<file path="src/rtl/riscv_pkg.sv">
// riscv_pkg: shared RV32I opcodes, operand selects, ALU codes and decode entry types
package riscv_pkg;
  localparam int ALU_OP_WIDTH = 4;
  typedef enum logic [6:0] {
    OPC_LOAD = 7'h03, OPC_MISC_MEM = 7'h0f, OPC_OP_IMM = 7'h13, OPC_AUIPC = 7'h17,
    OPC_STORE = 7'h23, OPC_OP = 7'h33, OPC_LUI = 7'h37, OPC_BRANCH = 7'h63,
    OPC_JALR = 7'h67, OPC_JAL = 7'h6f, OPC_SYSTEM = 7'h73
  } opcode_e;
  typedef enum logic [ALU_OP_WIDTH-1:0] {
    ALU_ADD, ALU_SUB, ALU_XOR, ALU_OR, ALU_AND, ALU_SLL, ALU_SRL, ALU_SRA,
    ALU_SLT, ALU_SLTU, ALU_EQ, ALU_NE, ALU_LT, ALU_GE, ALU_LTU, ALU_GEU
  } alu_op_e;
  typedef enum logic [1:0] {OP_A_RS1, OP_A_CURR_PC, OP_A_ZERO} op_a_e;
  typedef enum logic [2:0] {OP_B_RS2, OP_B_IMM_I, OP_B_IMM_U, OP_B_IMM_S, OP_B_INCR} op_b_e;
  localparam logic [2:0] LDST_B = 3'd0, LDST_H = 3'd1, LDST_W = 3'd2, LDST_BU = 3'd4, LDST_HU = 3'd5;
  typedef struct packed {
    op_a_e       op_a;
    op_b_e       op_b;
    alu_op_e     alu_op;
    logic        mem_req;
    logic        mem_we;
    logic [2:0]  mem_size;
    logic        gpr_we;
    logic        wb_src;
    logic        illegal;
    logic        branch;
    logic        jal;
    logic        jalr;
  } dec_t;
  typedef struct packed {
    logic [31:0] pc;
    logic [31:0] instr;
    dec_t        dec;
  } entry_t;
  function automatic alu_op_e alu_f3(input logic [2:0] f3, input logic alt);
    alu_op_e r;
    case (f3)
      3'd0: r = alt ? ALU_SUB : ALU_ADD;
      3'd1: r = ALU_SLL;
      3'd2: r = ALU_SLT;
      3'd3: r = ALU_SLTU;
      3'd4: r = ALU_XOR;
      3'd5: r = alt ? ALU_SRA : ALU_SRL;
      3'd6: r = ALU_OR;
      default: r = ALU_AND;
    endcase
    return r;
  endfunction
endpackage

</file>
<file path="src/rtl/riscv_decode_comb.sv">
// riscv_decode_comb: purely combinational RV32I field decode
module riscv_decode_comb
  import riscv_pkg::*;
#(
  parameter int unsigned FENCE_LEGAL = 1
) (
  input  logic [6:0] opcode_i,
  input  logic [2:0] funct3_i,
  input  logic [6:0] funct7_i,
  output dec_t       dec_o
);
  logic ill;
  always_comb begin
    dec_o = '0;
    ill = 1'b0;
    case (opcode_i)
      OPC_LUI: begin
        dec_o.op_a = OP_A_ZERO;
        dec_o.op_b = OP_B_IMM_U;
        dec_o.gpr_we = 1'b1;
      end
      OPC_AUIPC: begin
        dec_o.op_a = OP_A_CURR_PC;
        dec_o.op_b = OP_B_IMM_U;
        dec_o.gpr_we = 1'b1;
      end
      OPC_JAL, OPC_JALR: begin
        dec_o.op_a = OP_A_CURR_PC;
        dec_o.op_b = OP_B_INCR;
        dec_o.gpr_we = 1'b1;
        dec_o.jal = opcode_i == OPC_JAL;
        dec_o.jalr = opcode_i == OPC_JALR;
        ill = opcode_i == OPC_JALR && funct3_i != 3'd0;
      end
      OPC_BRANCH: begin
        dec_o.branch = 1'b1;
        // EQ/NE sit at 10/11 and LT..GEU at 12..15, so funct3 maps by concatenation
        dec_o.alu_op = alu_op_e'(funct3_i[2] ? {2'b11, funct3_i[1:0]} : {3'b101, funct3_i[0]});
        ill = funct3_i[2:1] == 2'b01;
      end
      OPC_LOAD: begin
        dec_o.op_b = OP_B_IMM_I;
        dec_o.mem_req = 1'b1;
        dec_o.mem_size = funct3_i;
        dec_o.wb_src = 1'b1;
        dec_o.gpr_we = 1'b1;
        ill = funct3_i == 3'd3 || funct3_i[2:1] == 2'b11;
      end
      OPC_STORE: begin
        dec_o.op_b = OP_B_IMM_S;
        dec_o.mem_req = 1'b1;
        dec_o.mem_we = 1'b1;
        dec_o.mem_size = funct3_i;
        ill = funct3_i > 3'd2;
      end
      OPC_OP_IMM: begin
        dec_o.op_b = OP_B_IMM_I;
        dec_o.gpr_we = 1'b1;
        dec_o.alu_op = alu_f3(funct3_i, funct3_i == 3'd5 && funct7_i[5]);
        ill = (funct3_i == 3'd1 && funct7_i != 7'd0) ||
              (funct3_i == 3'd5 && (funct7_i & 7'b1011111) != 7'd0);
      end
      OPC_OP: begin
        dec_o.gpr_we = 1'b1;
        dec_o.alu_op = alu_f3(funct3_i, funct7_i[5]);
        ill = (funct7_i & 7'b1011111) != 7'd0 ||
              (funct7_i[5] && funct3_i != 3'd0 && funct3_i != 3'd5);
      end
      OPC_MISC_MEM: ill = FENCE_LEGAL == 0;
      default: ill = 1'b1;
    endcase
    ill = ill | (opcode_i[1:0] != 2'b11);
    dec_o.illegal = ill;
    if (ill) begin
      dec_o.mem_req = 1'b0;
      dec_o.mem_we = 1'b0;
      dec_o.gpr_we = 1'b0;
      dec_o.branch = 1'b0;
      dec_o.jal = 1'b0;
      dec_o.jalr = 1'b0;
    end
  end
endmodule

</file>
<file path="src/rtl/riscv_decode_stage.sv">
// riscv_decode_stage: registered decode stage with optional skid slot and illegal counter
module riscv_decode_stage
  import riscv_pkg::*;
#(
  parameter int unsigned SKID_EN     = 1,
  parameter int unsigned ILL_CNT_W   = 16,
  parameter int unsigned FENCE_LEGAL = 1
) (
  input  logic                    clk_i,
  input  logic                    rst_n_i,
  input  logic                    in_valid_i,
  output logic                    in_ready_o,
  input  logic [31:0]             fetched_instr_i,
  input  logic [31:0]             pc_i,
  input  logic                    flush_i,
  output logic                    out_valid_o,
  input  logic                    out_ready_i,
  output logic [31:0]             pc_o,
  output logic [31:0]             instr_o,
  output logic [1:0]              ex_op_a_sel_o,
  output logic [2:0]              ex_op_b_sel_o,
  output logic [ALU_OP_WIDTH-1:0] alu_op_o,
  output logic                    mem_req_o,
  output logic                    mem_we_o,
  output logic [2:0]              mem_size_o,
  output logic                    gpr_we_a_o,
  output logic                    wb_src_sel_o,
  output logic                    illegal_instr_o,
  output logic                    branch_o,
  output logic                    jal_o,
  output logic                    jalr_o,
  output logic [ILL_CNT_W-1:0]    ill_cnt_o
);
  dec_t in_dec;
  entry_t in_e, out_q, out_d, skid_q, skid_d;
  logic out_valid_q, out_valid_d, skid_valid_q, skid_valid_d, active_q, active_d;
  logic in_fire, out_fire;
  logic [ILL_CNT_W-1:0] ill_cnt_q, ill_cnt_d;
  riscv_decode_comb #(.FENCE_LEGAL(FENCE_LEGAL)) u_dec (
    .opcode_i(fetched_instr_i[6:0]),
    .funct3_i(fetched_instr_i[14:12]),
    .funct7_i(fetched_instr_i[31:25]),
    .dec_o   (in_dec)
  );
  assign in_e = {pc_i, fetched_instr_i, in_dec};
  // active_q holds ready low through reset and for the first edge after it
  assign active_d = 1'b1;
  assign in_ready_o = active_q & ((SKID_EN != 0) ? !skid_valid_q : (!out_valid_q | out_ready_i));
  assign in_fire = in_valid_i & in_ready_o;
  assign out_fire = out_valid_q & out_ready_i;
  always_comb begin
    out_d = out_q;
    skid_d = skid_q;
    out_valid_d = out_valid_q;
    skid_valid_d = skid_valid_q;
    if (flush_i) begin
      out_valid_d = 1'b0;
      skid_valid_d = 1'b0;
    end else if (!out_valid_q || out_fire) begin
      out_valid_d = skid_valid_q | in_fire;
      out_d = skid_valid_q ? skid_q : in_e;
      skid_valid_d = 1'b0;
    end else if (in_fire) begin
      skid_valid_d = 1'b1;
      skid_d = in_e;
    end
    ill_cnt_d = (!flush_i && out_fire && out_q.dec.illegal && !(&ill_cnt_q)) ?
                ill_cnt_q + ILL_CNT_W'(1) : ill_cnt_q;
  end
  always_ff @(posedge clk_i or negedge rst_n_i) begin
    if (!rst_n_i) begin
      out_q <= '0;
      skid_q <= '0;
      out_valid_q <= 1'b0;
      skid_valid_q <= 1'b0;
      active_q <= 1'b0;
      ill_cnt_q <= '0;
    end else begin
      out_q <= out_d;
      skid_q <= skid_d;
      out_valid_q <= out_valid_d;
      skid_valid_q <= skid_valid_d;
      active_q <= active_d;
      ill_cnt_q <= ill_cnt_d;
    end
  end
  assign out_valid_o = out_valid_q;
  assign pc_o = out_q.pc;
  assign instr_o = out_q.instr;
  assign ex_op_a_sel_o = out_q.dec.op_a;
  assign ex_op_b_sel_o = out_q.dec.op_b;
  assign alu_op_o = out_q.dec.alu_op;
  assign mem_req_o = out_q.dec.mem_req;
  assign mem_we_o = out_q.dec.mem_we;
  assign mem_size_o = out_q.dec.mem_size;
  assign gpr_we_a_o = out_q.dec.gpr_we;
  assign wb_src_sel_o = out_q.dec.wb_src;
  assign illegal_instr_o = out_q.dec.illegal;
  assign branch_o = out_q.dec.branch;
  assign jal_o = out_q.dec.jal;
  assign jalr_o = out_q.dec.jalr;
  assign ill_cnt_o = ill_cnt_q;
endmodule

</file>
<file path="config.mk">
export PLATFORM = ihp-sg13g2
export DESIGN_NAME = riscv_decode_stage
export DESIGN_NICKNAME = d
export VERILOG_FILES = /design/src/rtl/riscv_pkg.sv /design/src/rtl/riscv_decode_comb.sv /design/src/rtl/riscv_decode_stage.sv
export SDC_FILE = /design/constraint.sdc
export NUM_CORES = 1
export LEC_CHECK = 0
export BUFFER_PORTS_ARGS = -buffer_cell sg13g2_buf_2
export CAP_MARGIN = 5
export CORE_MARGIN = 25
export CORE_UTILIZATION = 56
export DETAILED_ROUTE_END_ITERATION = 12
export GPL_TIMING_DRIVEN = 0
export PLACE_DENSITY = 0.83
export SLEW_MARGIN = 20
export SYNTH_ARGS = -nofsm -noshare
export SYNTH_HDL_FRONTEND = slang
export SYNTH_HIERARCHICAL = 1
export SYNTH_SLANG_ARGS = --single-unit
</file>
<file path="constraint.sdc">
create_clock -name clk_i -period 1.3 [get_ports clk_i]
set_input_delay 0.13 -clock clk_i [delete_from_list [all_inputs] [get_ports clk_i]]
set_output_delay 0.13 -clock clk_i [all_outputs]
set_load 0.03 [all_outputs]
</file>
<file path="ihp-sg13g2_excerpts/config.mk">
# Excerpt of ihp-sg13g2/config.mk
# The design's config.mk overrides what is set with ?=.
export DONT_USE_CELLS += \
sg13g2_lgcp_1 \
sg13g2_sighold \
sg13g2_slgcp_1 \
sg13g2_dfrbp_2
export IO_PLACER_V ?= Metal2
export IO_PLACER_H ?= Metal3
export MIN_ROUTING_LAYER    ?= Metal2
export MAX_ROUTING_LAYER    ?= Metal5
</file>
<file path="ihp-sg13g2_excerpts/tech.lef">
# Excerpt of ihp-sg13g2/lef/sg13g2_tech.lef
LAYER Metal1
  TYPE ROUTING ;
  DIRECTION HORIZONTAL ;
  PITCH 0.42 ;
  WIDTH 0.16 ;
END Metal1
LAYER Metal2
  TYPE ROUTING ;
  DIRECTION VERTICAL ;
  PITCH 0.48 ;
  WIDTH 0.20 ;
END Metal2
LAYER Metal3
  TYPE ROUTING ;
  DIRECTION HORIZONTAL ;
  PITCH 0.42 ;
  WIDTH 0.20 ;
END Metal3
LAYER Metal4
  TYPE ROUTING ;
  DIRECTION VERTICAL ;
  PITCH 0.48 ;
  WIDTH 0.20 ;
END Metal4
LAYER Metal5
  TYPE ROUTING ;
  DIRECTION HORIZONTAL ;
  PITCH 0.42 ;
  WIDTH 0.20 ;
END Metal5
# Excerpt of ihp-sg13g2/lef/sg13g2_stdcell.lef
SITE CoreSite
  CLASS CORE ;
  SIZE 0.48 BY 3.78 ;
END CoreSite
</file>
<file path="ihp-sg13g2_excerpts/setRC.tcl">
# Excerpt of ihp-sg13g2/setRC.tcl
# Resistance in kohm and capacitance in pF, per um of wire. Final timing uses extracted values instead.
set_layer_rc -layer Metal2 -resistance 2.53519E-03 -capacitance 1.69121E-04
set_layer_rc -layer Metal3 -resistance 1.54329E-03 -capacitance 1.82832E-04
set_layer_rc -layer Metal4 -resistance 6.31424E-04 -capacitance 1.66454E-04
set_layer_rc -layer Metal5 -resistance 6.84051E-04 -capacitance 8.57431E-05
set_wire_rc -signal -resistance 2.07259E-03 -capacitance 1.73072E-04
set_wire_rc -clock -resistance 2.48603E-03 -capacitance 1.44812E-04
</file>
<file path="ihp-sg13g2_excerpts/cells.lib">
/* Excerpt of the cell library that the flow read, with its values unchanged. It holds, for a
   selection of cell families, the type with the most instances after synthesis of the first run.
   Some cells of the worst setup path after layout of the first run are included. Delay tables are
   given for some arcs of that path. Further tables are examples, with their first few index points
   only. Everything else is left out. */
/* ihp-sg13g2/lib/sg13g2_stdcell_typ_1p20V_25C.lib */
library (sg13g2_stdcell_typ_1p20V_25C) {
  delay_model : table_lookup;
  capacitive_load_unit (1,pf);
  leakage_power_unit : "1pW";
  time_unit : "1ns";
  voltage_unit : "1V";
  input_threshold_pct_fall : 50;
  input_threshold_pct_rise : 50;
  nom_temperature : 25;
  nom_voltage : 1.2;
  output_threshold_pct_fall : 50;
  output_threshold_pct_rise : 50;
  slew_lower_threshold_pct_fall : 20;
  slew_lower_threshold_pct_rise : 20;
  slew_upper_threshold_pct_fall : 80;
  slew_upper_threshold_pct_rise : 80;
  operating_conditions (sg13g2_stdcell_typ_1p20V_25C) {
    process : 1;
    temperature : 25;
    voltage : 1.2;
  }
  power_lut_template (POWER_7x7ds1) {
    variable_1 : input_transition_time;
    variable_2 : total_output_net_capacitance;
  }
  lu_table_template (TIMING_DELAY_7x7ds1) {
    variable_1 : input_net_transition;
    variable_2 : total_output_net_capacitance;
  }
  power_lut_template (passive_POWER_7x1ds1) {
    variable_1 : input_transition_time;
  }
  cell (sg13g2_a21oi_1) {
    area : 9.072;
    cell_leakage_power : 114.477;
    pin (Y) {
      direction : "output";
      function : "!((A1*A2)+B1)";
      max_capacitance : 0.3;
      internal_power () {
        related_pin : "B1";
        rise_power (POWER_7x7ds1) {
          index_1 ("0.0186, 0.0966");
          index_2 ("0.001, 0.0234, 0.039");
          values ( \
            "0.00220478, 0.00264468, 0.0026041", \
            "0.00214634, 0.00240001, 0.00244723" \
          );
        }
      }
    }
    pin (A1) {
      direction : "input";
      capacitance : 0.00301392;
    }
    pin (A2) {
      direction : "input";
      capacitance : 0.00304949;
    }
    pin (B1) {
      direction : "input";
      capacitance : 0.00287829;
    }
  }
  cell (sg13g2_buf_2) {
    area : 9.072;
    pin (X) {
      direction : "output";
      function : "A";
      max_capacitance : 0.6;
      timing () {
        related_pin : "A";
        timing_sense : positive_unate;
        timing_type : combinational;
        cell_fall (TIMING_DELAY_7x7ds1) {
          index_1 ("0.0186, 0.0966, 0.174, 0.3294, 0.6408, 1.263, 2.5074");
          index_2 ("0.001, 0.0468, 0.078, 0.1296, 0.216, 0.36, 0.6");
          values ( \
            "0.0610477, 0.122568, 0.157706, 0.215185, 0.311077, 0.470558, 0.736255", \
            "0.0973287, 0.160149, 0.195372, 0.252816, 0.348678, 0.508213, 0.773823", \
            "0.121182, 0.185907, 0.221283, 0.278717, 0.374545, 0.533945, 0.799671", \
            "0.154834, 0.224317, 0.259635, 0.317004, 0.4127, 0.572011, 0.837483", \
            "0.200369, 0.278554, 0.314848, 0.371552, 0.466412, 0.625818, 0.890958", \
            "0.25536, 0.348347, 0.386094, 0.442896, 0.537948, 0.696205, 0.961124", \
            "0.323575, 0.436744, 0.478766, 0.539276, 0.635419, 0.794093, 1.05872" \
          );
        }
      }
    }
    pin (A) {
      direction : "input";
      capacitance : 0.00261926;
    }
  }
  cell (sg13g2_dfrbpq_1) {
    area : 48.9888;
    cell_leakage_power : 510.516;
    pin (Q) {
      direction : "output";
      function : "IQ";
      max_capacitance : 0.3;
    }
    pin (CLK) {
      direction : "input";
      capacitance : 0.00276968;
      internal_power () {
        rise_power (passive_POWER_7x1ds1) {
          index_1 ("0.0186, 0.0966");
          values ( \
            "0.0110468, 0.0106605" \
          );
        }
      }
    }
    pin (D) {
      direction : "input";
      capacitance : 0.00141962;
    }
    pin (RESET_B) {
      direction : "input";
      capacitance : 0.00508666;
    }
    ff (IQ,IQN) {
      clear : "RESET_B'";
      clocked_on : "CLK";
      next_state : "D";
    }
  }
  cell (sg13g2_mux2_1) {
    area : 18.144;
    cell_leakage_power : 246.339;
    pin (X) {
      direction : "output";
      function : "(!S*A0)+(S*A1)";
      max_capacitance : 0.3;
    }
    pin (A0) {
      direction : "input";
      capacitance : 0.00278055;
    }
    pin (A1) {
      direction : "input";
      capacitance : 0.00288461;
    }
    pin (S) {
      direction : "input";
      capacitance : 0.00505031;
    }
  }
  cell (sg13g2_nor2_1) {
    area : 7.2576;
    cell_leakage_power : 82.9235;
    pin (Y) {
      direction : "output";
      function : "!(A+B)";
      max_capacitance : 0.3;
    }
    pin (A) {
      direction : "input";
      capacitance : 0.00304068;
    }
    pin (B) {
      direction : "input";
      capacitance : 0.00291906;
    }
  }
  cell (sg13g2_nor2b_2) {
    area : 12.7008;
    pin (Y) {
      direction : "output";
      function : "!(A+!B_N)";
      max_capacitance : 0.6;
      timing () {
        related_pin : "B_N";
        timing_sense : positive_unate;
        timing_type : combinational;
        cell_rise (TIMING_DELAY_7x7ds1) {
          index_1 ("0.0186, 0.0966, 0.174, 0.3294, 0.6408, 1.263, 2.5074");
          index_2 ("0.001, 0.0468, 0.078, 0.1296, 0.216, 0.36, 0.6");
          values ( \
            "0.0785573, 0.213982, 0.30378, 0.452294, 0.700361, 1.11411, 1.80351", \
            "0.116584, 0.252127, 0.34221, 0.490906, 0.739416, 1.15316, 1.84362", \
            "0.14183, 0.278166, 0.368214, 0.51686, 0.765546, 1.17908, 1.86885", \
            "0.178896, 0.316831, 0.406917, 0.555457, 0.803968, 1.21797, 1.90772", \
            "0.230183, 0.372619, 0.462722, 0.611102, 0.859727, 1.27363, 1.96328", \
            "0.299348, 0.451771, 0.541562, 0.690273, 0.938432, 1.35275, 2.04218", \
            "0.39223, 0.563752, 0.653312, 0.801278, 1.05065, 1.46385, 2.15312" \
          );
        }
      }
    }
    pin (A) {
      direction : "input";
      capacitance : 0.00567165;
    }
    pin (B_N) {
      direction : "input";
      capacitance : 0.00268047;
    }
  }
  cell (sg13g2_o21ai_1) {
    area : 9.072;
    pin (Y) {
      direction : "output";
      function : "!((A1+A2)*B1)";
      max_capacitance : 0.3;
      timing () {
        related_pin : "A2";
        timing_sense : negative_unate;
        timing_type : combinational;
        cell_rise (TIMING_DELAY_7x7ds1) {
          index_1 ("0.0186, 0.0966, 0.174, 0.3294, 0.6408, 1.263, 2.5074");
          index_2 ("0.001, 0.0234, 0.039, 0.0648, 0.108, 0.18, 0.3");
          values ( \
            "0.0584838, 0.216364, 0.323736, 0.501108, 0.797254, 1.29094, 2.11355", \
            "0.0878974, 0.251992, 0.359716, 0.537206, 0.834034, 1.32767, 2.1505", \
            "0.108542, 0.286795, 0.394957, 0.572486, 0.869307, 1.3633, 2.186", \
            "0.138326, 0.351492, 0.466028, 0.646014, 0.942668, 1.43697, 2.25916", \
            "0.182284, 0.454787, 0.590403, 0.787454, 1.09313, 1.58775, 2.4096", \
            "0.246029, 0.602823, 0.773941, 1.01491, 1.36082, 1.8818, 2.7062", \
            "0.341258, 0.812032, 1.03885, 1.34698, 1.78162, 2.39048, 3.28783" \
          );
        }
      }
    }
    pin (A1) {
      direction : "input";
      capacitance : 0.00337155;
    }
    pin (A2) {
      direction : "input";
      capacitance : 0.0033406;
    }
    pin (B1) {
      direction : "input";
      capacitance : 0.00320963;
    }
  }
}
</file>
### Word-level counts from Yosys, hierarchy flattened

Cells that the tools add are included.

* output and inout port bits: 102
* input port bits: 69
* word-level logic and storage cells: 121
* flip-flop bits (word level): 187

* eq/ne operators: 20
* multiplexer cells: 27
* reduce and logical (&&, ||, !) cells: 33
* bitwise logic cells: 7
* order comparisons: 1
* add/subtract/negate cells: 1

Operator list (number)
* 84-bit two-way mux: 1
* 4-bit case mux with 7 select lines: 2
* 7-bit by 6-bit == test with 1-bit output (second input constant): 3
* 7-bit == test (second input constant): 3
* 16-bit by 1-bit adder with 16-bit output (second input constant): 1
* 16-bit AND reduction: 1
* 1-bit two-way mux: 15
* 7-bit by 5-bit == test with 1-bit output (second input constant): 2
* 7-bit nonzero test: 2
* 3-bit case mux with 4 select lines: 1
* 4-bit case mux with 3 select lines: 1
* 3-bit == test (second input constant): 3
* 1-bit logical AND: 9
* 3-bit two-way mux: 3
* 2-bit OR reduction: 4
* 7-bit by 2-bit == test with 1-bit output (second input constant): 1
* 7-bit by 4-bit == test with 1-bit output (second input constant): 1
* 1-bit case mux with 7 select lines: 1
* 7-bit OR reduction: 1
* 3-bit by 2-bit == test with 1-bit output (second input constant): 2
* 3-bit nonzero test: 2
* 3-bit OR reduction: 2
* 1-bit zero test: 4
* 1-bit logical OR: 4
* other kinds (15): 20

### Longest topological paths before layout

Gate-level depths: netlist of the first run.

* word-level depth: 8
* mapped depth: 11
* mapped depth without buffers: 8

### Modules after synthesis

The synthesis of the first run kept the hierarchy.

Modules (own cells, without submodules)
* riscv_decode_stage: cells each 728, area an instance 14734.7 um^2, seq. area each 9160.9 um^2, times used 1
* riscv_decode_comb: cells each 94, area an instance 867.1 um^2, seq. area each 0.0 um^2, times used 1

### Least setup slack after synthesis of the first run

OpenSTA, ideal clock, no wires.

* path kind: input -> register
* from: in fetched_instr_i[3]
* to: reg out_q (netlist bit illegal_instr_o)
* library setup time: 0.123 ns
* path buffers: 2
* data arrival time: 1.065 ns
* slack: 0.111 ns
* stages on the path: 10
* required time: 1.177 ns
* path through: buf_8 > or2_1 > nor4_1 > nand3_1 > nand4_1 > or2_1 > buf_1 > nor2b_1 > a21oi_1 > a21oi_1

* cells in the longest elaborated chain, start to end: 5
* elaborated cells between the ends (all ways): 16
* classes of those cells: eq/ne (10); mux (2); bitwise (1); reduce/logical (3)

Ends and longest elaborated chain
* start, declared: RTL line riscv_decode_stage.sv:13 `input logic [31:0] fetched_instr_i,`
* 7-bit by 4-bit == test with 1-bit output, or another cell as far along: RTL line riscv_decode_comb.sv:16 `case (opcode_i)`
* 3-bit OR reduction (no line), or another cell as far along
* 1-bit case mux with 7 select lines (*): RTL line riscv_decode_comb.sv:16
* 1-bit OR (*): RTL line riscv_decode_comb.sv:72 `ill = ill | (opcode_i[1:0] != 2'b11);`
* named net u_dec.ill: RTL line riscv_decode_comb.sv:12 `logic ill;`
* 84-bit two-way mux (*): RTL line riscv_decode_stage.sv:61 `out_d = skid_valid_q ? skid_q : in_e;`
* end signal, assigned: RTL line riscv_decode_stage.sv:79 `out_q <= out_d;`
* end, declared: RTL line riscv_decode_stage.sv:35 `entry_t in_e, out_q, out_d, skid_q, skid_d;`

Mark *: on every way through the listed nets, which the timed path passes. The rest lies on a longest branch.
A chain may end at the register's enable or synchronous reset.

### Cells and area after synthesis of the first run, for the excerpt's cell types

Cells by type
* dfrbpq_1: number 187, total area 9160.9 um^2
* a21oi_1: number 180, total area 1633.0 um^2
* nor2_1: number 95, total area 689.5 um^2
* mux2_1: number 88, total area 1596.7 um^2
* o21ai_1: number 16, total area 145.2 um^2
* buf_2: number 11, total area 99.8 um^2
* other types (22): number 245, total area 2276.9 um^2
* all cells: number 822, total area 15601.9 um^2

### Slew, load and delay along the final worst setup path of the first run

With extracted wires. A load is pins plus wire; the timer also models wire resistance, so a delay can differ from the table's value at that load.

* path kind: input -> register
* input arrival: 0.1300 ns

Arc by arc
* buf_2: timing arc A->X, edges fall->fall, input wire delay 0.0001 ns, input transition 0.0002 ns, fanout 3, load 0.0200 pF, arc delay 0.0778 ns, arrival at the output 0.2079 ns
* buf_8: timing arc A->X, edges fall->fall, input wire delay 0.0002 ns, input transition 0.0419 ns, fanout 2, load 0.0173 pF, arc delay 0.0799 ns, arrival at the output 0.2880 ns
* buf_2: timing arc A->X, edges fall->fall, input wire delay 0.0001 ns, input transition 0.0226 ns, fanout 8, load 0.0366 pF, arc delay 0.1105 ns, arrival at the output 0.3986 ns
* or2_1: timing arc A->X, edges fall->fall, input wire delay 0.0002 ns, input transition 0.0680 ns, fanout 2, load 0.0110 pF, arc delay 0.1402 ns, arrival at the output 0.5390 ns
* or2_1: timing arc A->X, edges fall->fall, input wire delay 0.0001 ns, input transition 0.0502 ns, fanout 1, load 0.0088 pF, arc delay 0.1271 ns, arrival at the output 0.6662 ns
* buf_4: timing arc A->X, edges fall->fall, input wire delay 0.0001 ns, input transition 0.0477 ns, fanout 2, load 0.0169 pF, arc delay 0.0874 ns, arrival at the output 0.7537 ns
* buf_2: timing arc A->X, edges fall->fall, input wire delay 0.0003 ns, input transition 0.0281 ns, fanout 8, load 0.0359 pF, arc delay 0.1122 ns, arrival at the output 0.8662 ns
* or2_1: timing arc A->X, edges fall->fall, input wire delay 0.0002 ns, input transition 0.0670 ns, fanout 4, load 0.0192 pF, arc delay 0.1636 ns, arrival at the output 1.0301 ns
* o21ai_1: timing arc A2->Y, edges fall->rise, input wire delay 0.0001 ns, input transition 0.0762 ns, fanout 1, load 0.0040 pF, arc delay 0.1019 ns, arrival at the output 1.1321 ns
* a21o_1: timing arc A2->X, edges rise->rise, input wire delay 0.0000 ns, input transition 0.0820 ns, fanout 2, load 0.0098 pF, arc delay 0.1395 ns, arrival at the output 1.2717 ns
* nor2b_2: timing arc B_N->Y, edges rise->rise, input wire delay 0.0001 ns, input transition 0.0553 ns, fanout 1, load 0.0078 pF, arc delay 0.1165 ns, arrival at the output 1.3883 ns
* a21oi_1: timing arc B1->Y, edges rise->fall, input wire delay 0.0001 ns, input transition 0.0688 ns, fanout 1, load 0.0053 pF, arc delay 0.0494 ns, arrival at the output 1.4378 ns
* a21oi_1: timing arc A2->Y, edges fall->rise, input wire delay 0.0000 ns, input transition 0.0750 ns, fanout 1, load 0.0037 pF, arc delay 0.0917 ns, arrival at the output 1.5295 ns

* data arrival time: 1.5295 ns
* required time: 1.5418 ns
* slack: 0.0123 ns

==> results of run 1 <==
==> power by group <==
group	total [W]	switching, W	internal, W
Combinational	0.00168	0.000946	0.000736
Clock	0.00545	0.00179	0.00366
Sequential	0.00882	0.000284	0.00854
Total	0.0160	0.00302	0.0129
==> flip-flops by register name, summed over array words and instances, names as in the netlist, 2 cells and up <==
name and flops:
ex_op_b_sel_o 3, alu_op_o 4, instr_o 32, ill_cnt_o 16
mem_size_o 3, skid_q 84, pc_o 32, ex_op_a_sel_o 2
==> final timing paths <==
kind / start / end / slack (ns)
setup reg to reg: skid_valid_q / skid_q[69] / 0.03
setup / recovery: fetched_instr_i[3] / alu_op_o[2] / 0.01
max in group asynchronous: rst_n_i / skid_q[14] / 0.21
hold / removal: fetched_instr_i[30] / skid_q[50] / 0.02
min in group asynchronous: rst_n_i / skid_q[79] / 0.35
hold reg to reg: instr_o[14] / instr_o[14] / 0.30
==> synth_stat cells (all sizes together) <==
cell	number	area share
nor2	95	0.044
a21o	4	0.0033
xnor2	4	0.0037
and2	11	0.0064
nand2	11	0.0051
tiehi	1	0.00047
nor3	11	0.0069
mux2	88	0.10
xor2	1	0.00093
nor4	9	0.0077
a22oi	4	0.0028
or2	6	0.0035
dfrbpq	187	0.59
inv	14	0.0049
nand3	12	0.0070
buf	55	0.032
nand3b	5	0.0041
nand2b	9	0.0052
o21ai	16	0.0093
a21oi	180	0.10
nor2b	90	0.052
nand4	8	0.0056
and4	1	0.00093
==> repair_timing <==
item,CTS,global route
resized for setup,50,23
endpoints found under the setup margin,141,133
hold buffers,62,0
setup buffers,3,20
hold endpoints to repair,65,0
pin swaps,1,8
cloned,0,0
==> cells in the final DEF (no fill, tap or decap), drive strengths merged, types with 5 or more instances in the layout <==
| cell | n |
|---|---|
| buf | 383 |
| dfrbpq | 187 |
| a21oi | 180 |
| nor2 | 95 |
| nor2b | 90 |
| mux2 | 88 |
| dlygate4sd3 | 62 |
| inv | 19 |
| o21ai | 16 |
| nand3 | 12 |
| nand2 | 11 |
| and2 | 11 |
| nor3 | 11 |
| nand2b | 9 |
| nor4 | 9 |
| nand4 | 8 |
| or2 | 6 |
| nand3b | 5 |
==> cells by family after synthesis <==
| family | Yosys count |
|---|---|
| other | 1 |
| muxes | 88 |
| AOI/OAI and AO/OA | 204 |
| buffers and inverters | 69 |
| and+or+nand+nor | 268 |
| DFF | 187 |
| xor gates and xnor gates | 5 |
==> area by class of cell <==
class | instances | area [um^2]
Sequential cell | 187 | 9160
Fill cell | 1027 | 6120
Multi-Input combinational cell | 565 | 5930
Timing Repair Buffer | 343 | 3640
Clock buffer | 49 | 1500
Buffer | 53 | 526
Inverter | 14 | 76.2
Clock inverter | 5 | 27.2
Tie cell | 1 | 7.26
==> layer usage <==
layer	part of all wire	GRT usage
Metal2	0.53	0.261
Metal3	0.43	0.162
Metal4	0.037	0.00285
Metal5	0	0
==> per-stage QoR <==
step           hold WS [ns]  cell area, um^2  TNS [ns]  power [W]
2_1_floorplan         0.183            15600         0    0.00966
3_3_place_gp          0.288            17100   -238.34     0.0103
3_5_place_dp          0.289            17800    -44.50     0.0104
4_1_cts              0.0136            20600  -0.00819     0.0159
5_1_grt              0.0154            20900    -0.142     0.0164
6_report             0.0230            20900         0     0.0160
==> out/summary.txt, run 1 <==
initial drt markers: 448
initial core utilization: 0.578
Final Wtd Congestion: 0.555
worst slack, placed: -0.544 ns
max_slew headroom: 0.880
WL/cell: 31.2 um
setup ws final: 0.0123 ns
Area Growth Syn to Fin: 33.8%
FMAX: 777 MHz
Total Wirelength: 37900 um
final cell count without fillers: 1217
simple-gate share of the synthesized area: 0.149
Critical Path Stages: 13
worst clock skew: 0.00835 ns
row cnt: 43
PD cells: 764 nW/um^2
Max clock buf depth: 3
CP Capture Type: flop
critical path type: primary input to flop
largest family of logic cells by synthesized area: simple AND/OR/NAND/NOR gates
maximum number of pins on one net before global-route repair: 17
total core area: 27000 um^2
period utilisation layout: 0.991
Inserted Clock Buffers: 49
ANT cells: 0
overall die width: 217 um
Compound-Gate Fraction of Synth Area: 0.120
register area share after synthesis: 0.587
H-tree depth: 5
DIE AREA: 47100 um^2
worst vdd ir: 6.39 mV
post-synthesis cell type count: 28
synthesized area per cell: 19.0 um^2
Post-Syn Area: 15600 um^2
WHS Path Cells: 2
# clock sinks: 187
CP Cell Sequence: buf_2, buf_8, buf_2, or2_1, or2_1, buf_4, buf_2, or2_1, o21ai_1, a21o_1, nor2b_2, a21oi_1, a21oi_1
post-DP HPWL: 27100 um
Gate Count Post-Synth: 822
Startpoint Class: primary input
routed wl Metal4: 1420 um
Top delay family on crit path: simple AND/OR/NAND/NOR gates
Yosys reg bits: 187
I/O pins: 171
Arr. time, crit path: 1.53 ns
Synth Net Count: 891
Die Y: 217 um
CTS tree: built
CP required: 1.54 ns
vias in the first global route: 7977
Final Hold Viols: 0
Vias/cell: 6.25
Pleak: 576 nW
initial antenna violation count: 0
Worst-path clk slew: 0.03 ns
fraction of layout cells with a size suffix above 1: 0.234
pins over their fanout limit: 1
status: finished with violations
maxcap violations: 0
post-route minimum period: 1.29 ns
DRT Metal2 WL: 20100 um
slowest CP cell: or2_1
R2R depth: 8
final slew viol count: 0
XOR/XNOR share of the synthesized area: 0.00465
Skew-Pair Late Insertion Delay: 0.37 ns
GRT Util Overall: 0.104
WL Metal3: 16400 um
failing checks: fanout limit
Buf/Inv on CP: 5
crit path max fanout: 8
DRT Pass-1 Iters: 5
DR DRC count: 0
gr ovfl total: 0
Root Buffer Master: buf_8
Layout Utilization: 0.773
TAP cells: 0
yosys warns: 4
final setup violation count: 0
via count: 7603
CP max stage delay: 0.16 ns
mux cell area share after synthesis: 0.102
first-pass GRT wire length: 57200 um
Final #Nets: 1283
Hold Path Class: primary input to flop
final antenna-violating net count: 0
PortBufs: 170
Post-Place Cells: 1080
worst-margin pin slew: 0.301 ns
No activity file was read; power rests on OpenSTA's default activity.
==> run 2: changes to the inputs <==
--- a/config.mk
+++ b/config.mk
@@ -5,6 +5,7 @@
 export SDC_FILE = /design/constraint.sdc
 export NUM_CORES = 1
 export LEC_CHECK = 0
+export ABC_AREA = 1
 export BUFFER_PORTS_ARGS = -buffer_cell sg13g2_buf_2
 export CAP_MARGIN = 5
 export CORE_MARGIN = 25
==> out/summary.txt, run 2 <==
gr ovfl total: 0 (unchanged)
Synth top area share: 0.571 (-0.0163)
crit path max fanout: 7 (-1)
Pint: 0.0129 W (-0.36%)
GR Layer Usage Metal4: 0.00247 (-0.000382)
PD cells: 739 nW/um^2 (-3.3%)
final setup violation count: 16 (+16)
maxcap violations: 0 (unchanged)
pins over their fanout limit: 1 (unchanged)
initial core utilization: 0.573 (-0.00525)
placement-stage cell area: 18200 um^2 (+2.3%)
PortBufs: 170 (unchanged)
post-route minimum period: 1.74 ns (+0.451 ns)
Hold Path Class: primary input to flop
post-synthesis cell type count: 29 (+3.6%)
most frequent cells in the layout: 204 x nand2_1, 189 x buf_2, 181 x dfrbpq_1
Primary FF master, synth: dfrbpq_1
CTS tree: built
WL/cell: 30.0 um (-3.8%)
GRT Util Overall: 0.108 (+0.00411)
DR DRC count: 0 (unchanged)
post-DP HPWL: 28300 um (+4.4%)
Design Power: 0.0158 W (-1.0%)
busiest grt layer: Metal2
worst clock skew: 0.0167 ns (+0.00835 ns)
overall die width: 219 um (+1.1%)
Die Y: 219 um (+1.1%)
initial drt markers: 565 (+26%)
CP Capture Type: flop
FMAX: 575 MHz (-26%)
I/O pins: 171 (unchanged)
initial antenna violation count: 0 (unchanged)
Area Growth Syn to Fin: 33.1%
Synth Net Count: 1018 (+14%)
Final Hold Viols: 0 (unchanged)
Pleak: 614 nW (+6.5%)
Post-Route Setup TNS: -6.41 ns (-6.41 ns)
setup ws final: -0.438 ns (-0.451 ns)
Final #Nets: 1414 (+10%)
Vias/cell: 6.10 (-2.4%)
total core area: 28000 um^2 (+3.8%)
via count: 8223 (+8.2%)
Root Buffer Master: buf_8
most instantiated cells after synthesis: 218 x nand2_1, 187 x dfrbpq_1, 173 x o21ai_1
final antenna-violating net count: 0 (unchanged)
R2R depth: 13 (+5)
failing checks: fanout limit, setup timing
synthesized area per cell: 16.9 um^2 (-11%)
fraction of layout cells with a size suffix above 1: 0.239 (+0.00469)
yosys warns: 4 (unchanged)
Startpoint Class: flop
# clock sinks: 187 (unchanged)
Reg-to-Reg Start: ill_cnt_o[1]
Worst Hold Launch: fetched_instr_i[31]
Post-Syn Area: 16000 um^2 (+2.9%)
DRT Pass-1 Iters: 5 (unchanged)
TAP cells: 0 (unchanged)
Clock Power Share: 0.346 (+0.004)
Arr. time, crit path: 2.00 ns (+0.47 ns)
final slew viol count: 0 (unchanged)
worst-margin pin slew: 0.265 ns (-0.0358 ns)
WHS Path Cells: 3 (+1)
top cell type by total area after synthesis: dfrbpq_1
DIE AREA: 48100 um^2 (+2.2%)
Yosys reg bits: 187 (unchanged)
worst vdd ir: 17.1 mV (+170%)
final instance area: 21400 um^2 (+2.3%)
row cnt: 44 (+2.3%)
Max clock buf depth: 3 (unchanged)
most frequent cell after synthesis: nand2_1
H-tree depth: 5 (unchanged)
Skew-Pair Late Insertion Delay: 0.38 ns (about the same)
Gate Count Post-Synth: 949 (+15%)
CP required: 1.56 ns (+0.02 ns)
Final Wtd Congestion: 0.554 (-0.22%)
Worst-path clk slew: 0.03 ns (about the same)
maximum number of pins on one net before global-route repair: 17 (unchanged)
critical path type: flop to flop
Total Wirelength: 40400 um (+6.5%)
switching power: 0.00290 W (-3.8%)
routing usage on Metal3: 0.167 (+0.00514)
worst slack, placed: -0.531 ns (+0.0134 ns)
most common cell after layout, fill and taps aside: nand2_1
reg-to-reg slack, setup: -0.44 ns (-0.47 ns)
max_slew headroom: 0.894 (+0.0143)
Reg power frac: 0.556 (+0.003)
switching part of the total power: 0.184 (-0.00535)
top cells by area, synth: dfrbpq_1 57%, nand2_1 9.9%, o21ai_1 9.8%
Crit Reg-Reg Endpoint: ill_cnt_o[10]
Metal2 Use GR: 0.273 (+0.0126)
first-pass GRT wire length: 59400 um (+3.8%)
hold path endpoint: skid_q[51]
Largest register FFs: 84 (unchanged)
vias in the first global route: 8130 (+1.9%)
unrepaired setup endpoints after global routing: yes
period utilisation layout: 1.34 (+0.347)
register area share after synthesis: 0.571 (-0.0163)
Inserted Clock Buffers: 49 (unchanged)
Largest Register: skid_q
ANT cells: 0 (unchanged)
status: finished with violations
power share of the combinational group: 0.098 (-0.007)
[run 2: power by group through the flow]
stage / clock network, W / logic, W / registers [W]
after floorplan: 0 / 0.000520 / 0.00905
after global placement: 0 / 0.00127 / 0.00886
after detailed placement: 0 / 0.00135 / 0.00884
after CTS: 0.00547 / 0.00151 / 0.00877
after global routing: 0.00572 / 0.00167 / 0.00882
final: 0.00546 / 0.00155 / 0.00879
[run 2: cells by family (layout without fill, tap and decap cells)]
family / count (synthesis) / in the layout / synth area share
simple gates: 319 / 319 / 0.157
flops: 187 / 187 / 0.571
compound gates: 183 / 183 / 0.104
buf+inv: 170 / 569 / 0.0682
mux: 83 / 83 / 0.0938
xor+xnor: 6 / 6 / 0.00543
other cells: 1 / 1 / 0.000452
[run 2: how the worst max path moves through the flow]
stage               endpoint         start  slack, ns
2_1_floorplan   ill_cnt_o[6]  ill_cnt_o[0]      -0.18
4_1_cts         ill_cnt_o[9]  ill_cnt_o[0]      -0.28
3_3_place_gp        pc_o[17]       rst_n_i      -1.31
6_report       ill_cnt_o[10]  ill_cnt_o[1]      -0.44
5_1_grt         ill_cnt_o[3]  ill_cnt_o[1]      -0.51
3_5_place_dp      skid_q[57]  skid_valid_q      -0.53
[run 2: cell type report]
class / instances / area (um^2)
buffer: 50 / 463
inverter: 118 / 660
clock buffer: 49 / 1500
multi-input combinational: 591 / 5880
clock inverter: 5 / 27.2
tie: 1 / 7.26
timing repair buffer: 347 / 3650
sequential: 187 / 9170
fill: 1050 / 6660
[run 2: what timing repair did]
item                                   4_1_cts  5_1_grt
pin swaps                                   21       23
hold buffers                                58        2
endpoints found under the hold margin       58        2
setup endpoints to repair                  157       99
setup buffers                               29       12
gates resized for setup                     65       35
[run 2: worst max-delay path, stage by stage (launching register included)]
cell and delay, ns:
dfrbpq_2 0.19, nand2_2 0.06, nor3_2 0.13, nand4_1 0.19
nor3_2 0.12, buf_1 0.10, nand4_1 0.18, nor3_2 0.13
nand3_1 0.10, buf_4 0.12, buf_8 0.08, nand2_2 0.09
nand2_2 0.08, nand2_2 0.04
[run 2: metrics by stage]
| stage | utilization | instances | hold slack (ns) |
|---|---|---|---|
| 5_1_grt | 0.762 | 1348 | 0.00798 |
| 4_1_cts | 0.755 | 1337 | 0.00317 |
| 2_1_floorplan | - | 949 | 0.212 |
| 3_3_place_gp | 0.628 | 1119 | 0.277 |
| 3_5_place_dp | 0.649 | 1201 | 0.282 |
| 6_report | 0.762 | 1348 | 0.00660 |
[run 2: per-layer routing]
| layer | share of wire | wire, um | vias to the layer above |
|---|---|---|---|
| Metal4 | 0.048 | 1960 | 2 |
| Metal1 | - | - | 4009 |
| Metal2 | 0.51 | 20800 | 3886 |
| Metal5 | 0.00049 | 20 | - |
| Metal3 | 0.44 | 17700 | 326 |
==> run 3: changes to the inputs <==
--- a/config.mk
+++ b/config.mk
@@ -16,5 +16,4 @@
 export SLEW_MARGIN = 20
 export SYNTH_ARGS = -nofsm -noshare
 export SYNTH_HDL_FRONTEND = slang
-export SYNTH_HIERARCHICAL = 1
 export SYNTH_SLANG_ARGS = --single-unit
==> out/summary.txt, run 3 <==
status: finished with violations
failing checks: fanout limit, setup timing
total core area: 27900 um^2 (-0.57%)
WHS Path Cells: 3 (unchanged)
row cnt: 44 (unchanged)
# fillers: 1048 (-0.19%)
Synth top area share: 0.579 (+0.00839)
Post-Route Setup TNS: -4.81 ns (+1.60 ns)
most common cell after layout, fill and taps aside: nand2_1
R2R depth: 18 (+5)
yosys warns: 1 (-3)
post-route minimum period: 1.70 ns (-0.0410 ns)
Worst-path clk slew: 0.03 ns (about the same)
most frequent cell after synthesis: nand2_1
Die Y: 218 um (-0.56%)
GRT Util Overall: 0.112 (+0.00467)
Crit Reg-Reg Endpoint: ill_cnt_o[6]
Design Power: 0.0161 W (+1.7%)
pins over their fanout limit: 1 (unchanged)
Skew-Pair Late Insertion Delay: 0.38 ns (about the same)
PD cells: 757 nW/um^2 (+2.4%)
FMAX: 589 MHz (+2.4%)
PortBufs: 167 (-1.8%)
vias in the first global route: 8364 (+2.9%)
Startpoint Class: flop
Clock Power Share: 0.344 (-0.002)
gr ovfl total: 0 (unchanged)
critical path type: flop to flop
post-synthesis cell type count: 29 (unchanged)
initial core utilization: 0.568 (-0.00505)
Primary FF master, synth: dfrbpq_1
mux cell area share after synthesis: 0.0757 (-0.0181)
initial drt markers: 629 (+11%)
DR DRC count: 0 (unchanged)
DRT Pass-1 Iters: 5 (unchanged)
Compound-Gate Fraction of Synth Area: 0.117 (+0.0136)
Worst Hold Launch: fetched_instr_i[4]
Vias/cell: 6.29 (+3.1%)
CTS tree: built
Area Growth Syn to Fin: 34.2%
period utilisation layout: 1.31 (-0.0316)
unrepaired setup endpoints after global routing: yes
top cells by area, synth: dfrbpq_1 58%, nand2_1 9.3%, o21ai_1 9.2%
Post-Syn Area: 15800 um^2 (-1.4%)
Arr. time, crit path: 1.95 ns (-0.05 ns)
final slew viol count: 0 (unchanged)
switching part of the total power: 0.191 (+0.00666)
power share of the combinational group: 0.102 (+0.004)
Total Wirelength: 41700 um (+3.2%)
CP required: 1.56 ns (about the same)
maximum number of pins on one net before global-route repair: 17 (unchanged)
via count: 8383 (+1.9%)
Largest register FFs: 84 (unchanged)
final antenna-violating net count: 0 (unchanged)
switching power: 0.00306 W (+5.4%)
Final #Nets: 1399 (-1.1%)
most instantiated cells after synthesis: 202 x nand2_1, 187 x dfrbpq_1, 161 x o21ai_1
WL/cell: 31.3 um (+4.3%)
simple-gate share of the synthesized area: 0.158 (+0.000363)
XOR/XNOR share of the synthesized area: 0.00275 (-0.00267)
# clock sinks: 187 (unchanged)
Inserted Clock Buffers: 49 (unchanged)
Largest Register: skid_q
Hold Path Class: primary input to flop
largest family of logic cells by synthesized area: simple AND/OR/NAND/NOR gates
Final Hold Viols: 0 (unchanged)
setup ws final: -0.397 ns (+0.0410 ns)
Root Buffer Master: buf_8
Pleak: 612 nW (-0.25%)
Gate Count Post-Synth: 937 (-1.3%)
worst-margin pin slew: 0.311 ns (+0.0455 ns)
TAP cells: 0 (unchanged)
most frequent cells in the layout: 192 x nand2_1, 186 x buf_2, 182 x dfrbpq_1
Max clock buf depth: 3 (unchanged)
CP Capture Type: flop
register area share after synthesis: 0.579 (+0.00839)
Pint: 0.0130 W (+0.91%)
Reg-to-Reg Start: ill_cnt_o[2]
synthesized area per cell: 16.9 um^2 (-0.18%)
top cell type by total area after synthesis: dfrbpq_1
Yosys reg bits: 187 (unchanged)
initial antenna violation count: 0 (unchanged)
Reg power frac: 0.554 (-0.002)
post-DP HPWL: 28000 um (-1.3%)
worst clock skew: 0.0121 ns (-0.00463 ns)
maxcap violations: 0 (unchanged)
DIE AREA: 47500 um^2 (-1.1%)
crit path max fanout: 4 (-3)
ANT cells: 0 (unchanged)
Synth Net Count: 1006 (-1.2%)
fraction of layout cells with a size suffix above 1: 0.235 (-0.00406)
Final Wtd Congestion: 0.564 (+1.8%)
overall die width: 218 um (-0.56%)
H-tree depth: 5 (unchanged)
max_slew headroom: 0.876 (-0.0181)
final setup violation count: 16 (unchanged)
I/O pins: 171 (unchanged)
reg-to-reg slack, setup: -0.40 ns (+0.04 ns)
first-pass GRT wire length: 61200 um (+3.0%)
hold path endpoint: skid_q[24]
worst vdd ir: 13.6 mV (-21%)
==> run 3: cell count changes after synthesis, sizes merged, moves of 3 or more <==
cell    before  now
nand3       22   27
o21ai      173  161
a22oi        2    8
a21oi        7   30
nor3        17   12
inv        118  109
nand2b       0    8
xnor2        4    1
nand2      237  216
nor2        32   37
mux2        83   66
==> run 3: per-layer routing <==
layer   vias up  wire (um)  track usage
Metal2     3997      21500        0.284
Metal4        6       2310      0.00478
Metal5        -         12            0
Metal3      386      17900        0.173
Metal1     3994          -            -
==> run 3: worst max-delay path by stage <==
stage / startpoint / to / cells past startpoint
final: ill_cnt_o[2] / ill_cnt_o[6] / 18
after global routing: ill_cnt_o[2] / ill_cnt_o[6] / 18
after CTS: ill_cnt_o[0] / ill_cnt_o[12] / 13
after detailed placement: ill_cnt_o[0] / ill_cnt_o[12] / 13
after global placement: rst_n_i / pc_o[19] / 1
after floorplan: ill_cnt_o[0] / ill_cnt_o[11] / 12
==> run 3: kinds of logic (layout without fill, tap and decap cells) <==
kind of cell | count (synthesis) | after routing
simple gates | 315 | 315
compound gates | 202 | 202
flops | 187 | 187
buf+inv | 163 | 559
mux | 66 | 66
xor+xnor | 3 | 3
other cells | 1 | 1
==> run 3: timing repair <==
action                                 in CTS  in global routing
setup buffers                              28                 12
gates resized for setup                    53                 57
hold buffers                               58                  2
pin swaps                                  11                 17
setup endpoints to repair                 167                138
endpoints found under the hold margin      58                  2
==> run 3: critical path, stage by stage, from the launching register on <==
cell	delay (ns)
dfrbpq_2	0.21
inv_2	0.04
nor3_2	0.10
buf_1	0.10
buf_1	0.08
buf_1	0.07
buf_2	0.07
buf_1	0.07
buf_1	0.06
buf_1	0.07
buf_1	0.08
buf_1	0.07
buf_1	0.09
inv_2	0.05
nor2_2	0.10
a21oi_2	0.07
nor2b_1	0.08
nand3_1	0.10
nand2_1	0.07
==> run 3: power groups by stage <==
stage	Sequential [W]	Combinational [W]	Clock [W]
floorplan	0.00918	0.000554	0
global placement	0.00898	0.00133	0
detailed placement	0.00895	0.00142	0
CTS	0.00889	0.00157	0.00549
global route	0.00895	0.00177	0.00577
finish	0.00891	0.00163	0.00553
==> run 3: layout make-up <==
cell class / count / area, um^2 / area share
Timing Repair Buffer: 343 / 3700 / 0.174
Tie cell: 1 / 7.26 / 0.000342
Clock buffer: 49 / 1500 / 0.0709
Sequential cell: 187 / 9170 / 0.432
Multi-Input combinational cell: 586 / 5680 / 0.268
Inverter: 109 / 602 / 0.0284
Clock inverter: 5 / 27.2 / 0.00128
Buffer: 53 / 528 / 0.0249
==> run 3: stage by stage <==
stage                     utilization  std cells  setup slack, ns  hold slack [ns]  area (um^2)
after floorplan                     -        937           -0.189            0.212        15800
after global placement          0.622       1104            -1.31            0.277        17300
after detailed placement        0.644       1185           -0.504            0.284        17900
after CTS                       0.748       1322           -0.257         0.000376        20800
after global routing            0.762       1333           -0.485           0.0223        21200
final                           0.762       1333           -0.397           0.0316        21200
